File: config.mk
export PLATFORM = ihp-sg13g2
export DESIGN_NAME = irq_ctrl
export DESIGN_NICKNAME = d
export VERILOG_FILES = /design/src/rtl/irq_ctrl_pkg.sv /design/src/rtl/irq_prio_enc.sv /design/src/rtl/irq_ctrl.sv
export SDC_FILE = /design/constraint.sdc
export NUM_CORES = 1
export LEC_CHECK = 0
export BUFFER_PORTS_ARGS = -buffer_cell sg13g2_buf_2
export CAP_MARGIN = 5
export CORE_UTILIZATION = 44
export DETAILED_ROUTE_END_ITERATION = 16
export GPL_TIMING_DRIVEN = 1
export PLACE_DENSITY = 0.67
export REMOVE_ABC_BUFFERS = 1
export SETUP_SLACK_MARGIN = 0.02
export SYNTH_ARGS = -nofsm -noshare
export SYNTH_HDL_FRONTEND = slang
export SYNTH_SLANG_ARGS = --single-unit
export TNS_END_PERCENT = 30
File: constraint.sdc
create_clock -name clk -period 2 [get_ports clk]
set_clock_uncertainty 0.1 [all_clocks]
set_input_delay 0.6 -clock clk [delete_from_list [all_inputs] [get_ports clk]]
set_output_delay 0.6 -clock clk [all_outputs]
set_load 0.03 [all_outputs]
File: src/rtl/irq_ctrl_pkg.sv
// Shared constants for the interrupt controller: register map, FSM states
// and the position of the valid flag in the ACTIVE register.
package irq_ctrl_pkg;

  localparam logic [1:0] ADDR_PENDING = 2'd0;
  localparam logic [1:0] ADDR_ENABLE  = 2'd1;
  localparam logic [1:0] ADDR_TYPE    = 2'd2;
  localparam logic [1:0] ADDR_ACTIVE  = 2'd3;

  localparam int ACTIVE_VALID_BIT = 31;

  localparam logic [1:0] ST_IDLE   = 2'd0;
  localparam logic [1:0] ST_ASSERT = 2'd1;
  localparam logic [1:0] ST_GAP    = 2'd2;

  typedef enum logic [1:0] {
    IRQ_IDLE   = ST_IDLE,
    IRQ_ASSERT = ST_ASSERT,
    IRQ_GAP    = ST_GAP
  } irq_state_e;

endpackage

File: src/rtl/irq_prio_enc.sv
// Lowest-index-wins priority encoder: reports whether any bit is set and
// the index of the least significant set bit.
module irq_prio_enc #(
  parameter int W    = 32,
  parameter int ID_W = 5
) (
  input  logic [W-1:0]    vec,
  output logic            valid,
  output logic [ID_W-1:0] id
);

  // Scanning from the top down lets the last hit (lowest index) win.
  always_comb begin
    valid = 1'b0;
    id    = '0;
    for (int i = W - 1; i >= 0; i--) begin
      if (vec[i]) begin
        valid = 1'b1;
        id    = ID_W'(i);
      end
    end
  end

endmodule

File: src/rtl/irq_ctrl.sv
// Interrupt controller: pending/enable/type registers, a one-hot irq line
// sequencer (IDLE -> ASSERT -> GAP) and a simple request/grant register port.
// Optional feature: define IRQ_CTRL_EDGE_EN for per-source edge detection and TYPE.
module irq_ctrl
  import irq_ctrl_pkg::*;
#(
  parameter int NUM_SRC = 32,
  parameter int ID_W    = 5
) (
  input  logic              clk,
  input  logic              rst,
  input  logic [NUM_SRC-1:0] src_i,
  input  logic              reg_req_i,
  input  logic              reg_we_i,
  input  logic [1:0]        reg_addr_i,
  input  logic [31:0]       reg_wdata_i,
  output logic              reg_gnt_o,
  output logic              reg_rvalid_o,
  output logic [31:0]       reg_rdata_o,
  output logic [31:0]       irq_o,
  input  logic              irq_ack_i,
  input  logic [ID_W-1:0]   irq_id_i
);

  logic [NUM_SRC-1:0] src_q;
  logic [NUM_SRC-1:0] pending_q;
  logic [NUM_SRC-1:0] pending_d;
  logic [NUM_SRC-1:0] enable_q;
  logic [NUM_SRC-1:0] pend_en;
  logic [NUM_SRC-1:0] act_mask;
  logic [ID_W-1:0]    active_id_q;
  logic [ID_W-1:0]    enc_id;
  logic               enc_valid;
  logic               wr_en;
  logic               rd_en;
  logic               ack_hit;
  logic               active_live;
  irq_state_e         state_q;
  irq_state_e         state_d;
  logic               rvalid_q;
  logic [31:0]        rdata_q;
  logic [31:0]        rd_mux;

`ifdef IRQ_CTRL_EDGE_EN
  logic [NUM_SRC-1:0] src_qq;
  logic [NUM_SRC-1:0] type_q;
  logic [NUM_SRC-1:0] clr_mask;
  logic [NUM_SRC-1:0] edge_next;
`endif

  assign reg_gnt_o = reg_req_i;
  assign wr_en     = reg_req_i & reg_we_i;
  assign rd_en     = reg_req_i & ~reg_we_i;
  assign pend_en   = pending_q & enable_q;

  irq_prio_enc #(
    .W    (NUM_SRC),
    .ID_W (ID_W)
  ) u_prio_enc (
    .vec   (pend_en),
    .valid (enc_valid),
    .id    (enc_id)
  );

  always_comb begin
    act_mask = '0;
    for (int i = 0; i < NUM_SRC; i++) begin
      act_mask[i] = (active_id_q == ID_W'(i));
    end
  end

  assign active_live = |(pend_en & act_mask);
  assign ack_hit     = (state_q == IRQ_ASSERT) && irq_ack_i && (irq_id_i == active_id_q);

`ifdef IRQ_CTRL_EDGE_EN
  // Edge sources: a new rising edge beats any clear landing on the same edge.
  always_comb begin
    clr_mask = '0;
    if (wr_en && (reg_addr_i == ADDR_PENDING)) begin
      clr_mask = reg_wdata_i[NUM_SRC-1:0];
    end
    if (ack_hit) begin
      clr_mask = clr_mask | act_mask;
    end
    edge_next = (pending_q & ~clr_mask) | (src_q & ~src_qq);
    pending_d = (type_q & edge_next) | (~type_q & src_q);
  end
`else
  assign pending_d = src_q;
`endif

  always_comb begin
    state_d = state_q;
    case (state_q)
      IRQ_IDLE: begin
        if (enc_valid) begin
          state_d = IRQ_ASSERT;
        end
      end
      IRQ_ASSERT: begin
        if (ack_hit) begin
          state_d = IRQ_GAP;
        end else if (!active_live) begin
          state_d = IRQ_IDLE;
        end
      end
      IRQ_GAP:  state_d = IRQ_IDLE;
      default:  state_d = IRQ_IDLE;
    endcase
  end

  always_comb begin
    rd_mux = '0;
    case (reg_addr_i)
      ADDR_PENDING: rd_mux[NUM_SRC-1:0] = pending_q;
      ADDR_ENABLE:  rd_mux[NUM_SRC-1:0] = enable_q;
      ADDR_TYPE: begin
`ifdef IRQ_CTRL_EDGE_EN
        rd_mux[NUM_SRC-1:0] = type_q;
`endif
      end
      ADDR_ACTIVE: begin
        if (state_q == IRQ_ASSERT) begin
          rd_mux[ACTIVE_VALID_BIT] = 1'b1;
          rd_mux[ID_W-1:0]         = active_id_q;
        end
      end
    endcase
  end

  always_ff @(posedge clk) begin
    if (rst) begin
      src_q       <= '0;
      pending_q   <= '0;
      state_q     <= IRQ_IDLE;
      active_id_q <= '0;
    end else begin
      src_q     <= src_i;
      pending_q <= pending_d;
      state_q   <= state_d;
      if ((state_q == IRQ_IDLE) && enc_valid) begin
        active_id_q <= enc_id;
      end
    end
  end

  always_ff @(posedge clk) begin
    if (rst) begin
      enable_q <= '0;
    end else if (wr_en && (reg_addr_i == ADDR_ENABLE)) begin
      enable_q <= reg_wdata_i[NUM_SRC-1:0];
    end
  end

`ifdef IRQ_CTRL_EDGE_EN
  always_ff @(posedge clk) begin
    if (rst) begin
      src_qq <= '0;
      type_q <= '0;
    end else begin
      src_qq <= src_q;
      if (wr_en && (reg_addr_i == ADDR_TYPE)) begin
        type_q <= reg_wdata_i[NUM_SRC-1:0];
      end
    end
  end
`endif

  // Read data is captured at the request edge and shown for one cycle only.
  always_ff @(posedge clk) begin
    if (rst) begin
      rvalid_q <= 1'b0;
      rdata_q  <= '0;
    end else begin
      rvalid_q <= rd_en;
      rdata_q  <= rd_en ? rd_mux : 32'h0;
    end
  end

  assign reg_rvalid_o = rvalid_q & ~rst;
  assign reg_rdata_o  = rst ? 32'h0 : rdata_q;

  always_comb begin
    irq_o = '0;
    if (!rst && (state_q == IRQ_ASSERT)) begin
      irq_o[NUM_SRC-1:0] = act_mask;
    end
  end

endmodule

==> metrics <==
DR vias=5735; max-cap viol count=0; cell repeated most along the worst path=and2_2; TritonCTS Buffers=49; core area=26800 µm²; Synth-to-Final Area Change=33.9%; most common cell after layout, fill and taps aside=buf_2; gr usage total=8.59%; share of cells above drive strength 1=20.4%; Metal4 wire length=495 µm; Starting Density=44.9%; Placer Congestion=0.505; syn avg cell area=16.2 µm²; Sequential Power Share=51.1%; critical-path maximum fanout=5; max-fanout violation count=1; Synth Instances=743; Slew headroom=87.3%; Switch Pwr=1.17 mW; CTS tree=done; Final setup viols=0; vias per cell=5.22; reg2reg start=active_id_q[0]$_SDFFE_PP0P_; post-place setup slack=-0.0156 ns; global-route wire length before repair=38900 µm; status=finished with violations; combinational share of power=3.8%; Max rail drop VDD=11.1 mV; Worst Hold Class=reg -> reg; row cnt=43; minimum clock period after layout=1.99 ns; HP Start=pending_d[19]$_SDFF_PP0_; switching part of the total=15.7%; residual overflow from global routing=0; Worst-Margin Slew=0.317 ns; DRC Markers=0; layout net count=1168; post-synthesis cell type count=31; DR WL Metal3=11600 µm; # diodes=0; Buffers on Ports=141; clock sink count=136; num tapcells=0; Area after DPL=14400 µm²; CP Cell Sequence=buf_8, inv_2, and2_2, and2_2, nand2_1, nor2_1, buf_2; max incr delay on CP=0.14 ns; Setup crit end=irq_o[9]; full die area=40100 µm²; Worst Setup SP=rst; I/O pins=142; Max Fclk=504 MHz; vias in the first global route=5978; final setup margin=0.0141 ns; failing checks=fanout limit; antenna viol nets, final=0; Crit Path Category=in -> out; DRT iter0 DRCs=245; Post-synth top flop=dfrbpq_1; leakage=755 nW; clock latency on the worst-skew pair=0.37 ns; root buffer cell=buf_8; flops & latches, synth=136; reg-to-reg endpoint=state_q[0]$_SDFFE_PP0P_; RSZ-0062 raised after global routing=yes; Arrival @ worst endpoint=1.29 ns; power per cell area=463 nW/µm²; DIE HEIGHT=200 µm; wire per inst=23.4 µm; Worst Setup End Kind=output pin; Final period util=99.3%; CTS clk-pin slew, worst paths=0.02 ns; Post-DP HPWL=20200 µm; Yosys warning total=1; Worst Reg-to-Reg Cells=8; design area=16100 µm²; largest net degree at the start of global routing=17; clock share of power=45.1%; Pre-antenna DRT Iters=4; H-tree depth=5; CTS Buffer Depth=3; FF-to-FF setup slack=0.48 ns; leading cell types in the layout, fill and taps excluded=buf_2, dfrbpq_1, tiehi; Die Span X=200 µm; synthesized area=12000 µm²; final hold viol count=0; Metal2 WL=13600 µm; CP Launch Type=primary input; hold_ws=0.155 ns; Pwr Total=7.45 mW; CP Data Required Time=1.30 ns; internal power=6.28 mW; max-slew violation count=0; Slowest-stage cell, CP=buf_2; WL final=25700 µm; sequential area share after synthesis=55.5%; initial antenna violation count=0
state kept, by name, indices dropped and copies added (netlist names):
name / cells
pending_q: 32
rdata_q: 32
state_q: 2
rvalid_q: 1
pending_d: 32
enable_q: 32
active_id_q: 5
area by class of cell:
| cell class | count | area (µm²) |
|---|---|---|
| Tie cell | 136 | 987 |
| Sequential cell | 136 | 6660 |
| Clock inverter | 8 | 43.5 |
| Clock buffer | 49 | 1500 |
| Multi-Input combinational cell | 537 | 4840 |
| Timing Repair Buffer | 217 | 1950 |
| Inverter | 15 | 87.1 |
| Fill cell | 1482 | 10700 |
critical path: cells and delay by family:
kind,cells,cell delay (ns)
simple gates,4,0.46
buf+inv,3,0.23
how the worst min path moves through the flow:
stage	slack (ns)	to	cells past startpoint
2_1_floorplan	0.14	pending_q[0]$_SDFF_PP0_	1
3_3_place_gp	0.15	pending_q[19]$_SDFF_PP0_	1
5_1_grt	0.16	pending_q[0]$_SDFF_PP0_	1
6_report	0.15	pending_q[19]$_SDFF_PP0_	1
3_5_place_dp	0.15	pending_q[19]$_SDFF_PP0_	1
4_1_cts	0.15	pending_q[19]$_SDFF_PP0_	1
kinds of logic after synthesis:
group	count (synthesis)	share of synthesized area (%)
buffers and inverters	69	4.61
DFF	136	55.5
muxes	1	0.151
xor gates and xnor gates	5	0.604
AOI/OAI and AO/OA	132	10.8
other	1	0.0604
and+or+nand+nor	399	28.3
cells in the mapped netlist (14+ instances only):
cell type	number	area, µm²
a21oi_1	69	626
a22oi_1	28	304
and2_1	14	127
buf_1	35	254
buf_2	14	127
dfrbpq_1	136	6660
inv_1	15	81.6
nand2_1	105	762
nand3_1	20	181
nor2_1	72	523
nor2b_1	129	1170
o21ai_1	26	236
power groups by stage:
stage / Clock (mW) / Sequential, mW / Combinational [mW]
2_1_floorplan: 0 / 3.82 / 0.127
5_1_grt: 3.53 / 3.81 / 0.316
4_1_cts: 3.39 / 3.80 / 0.280
3_5_place_dp: 0 / 3.83 / 0.276
3_3_place_gp: 0 / 3.83 / 0.273
6_report: 3.36 / 3.80 / 0.284
timing repair:
item,4_1_cts,5_1_grt
pin swaps,4,5
endpoints found under the hold margin,0,0
setup endpoints to repair,32,32
hold buffers,0,0
gates resized for setup,8,18
setup buffers,2,0
per-layer routing:
layer   global-route usage [%]  vias up  share of wire, %
Metal4                  0.0664        0               1.9
Metal3                    14.0       71                45
Metal5                       0        -                 0
Metal2                    21.0     2516                53
Metal1                       -     3148                 -
through the flow:
step / TNS [ns] / cells / utilization, %
floorplan: 0 / 824 / -
global placement: 0 / 1039 / 53.8
detailed placement: -0.0563 / 1039 / 53.8
CTS: 0 / 1098 / 59.7
global route: -1.59 / 1098 / 60.1
finish: 0 / 1098 / 60.1
Note: power is estimated with default switching activity, not from simulation.
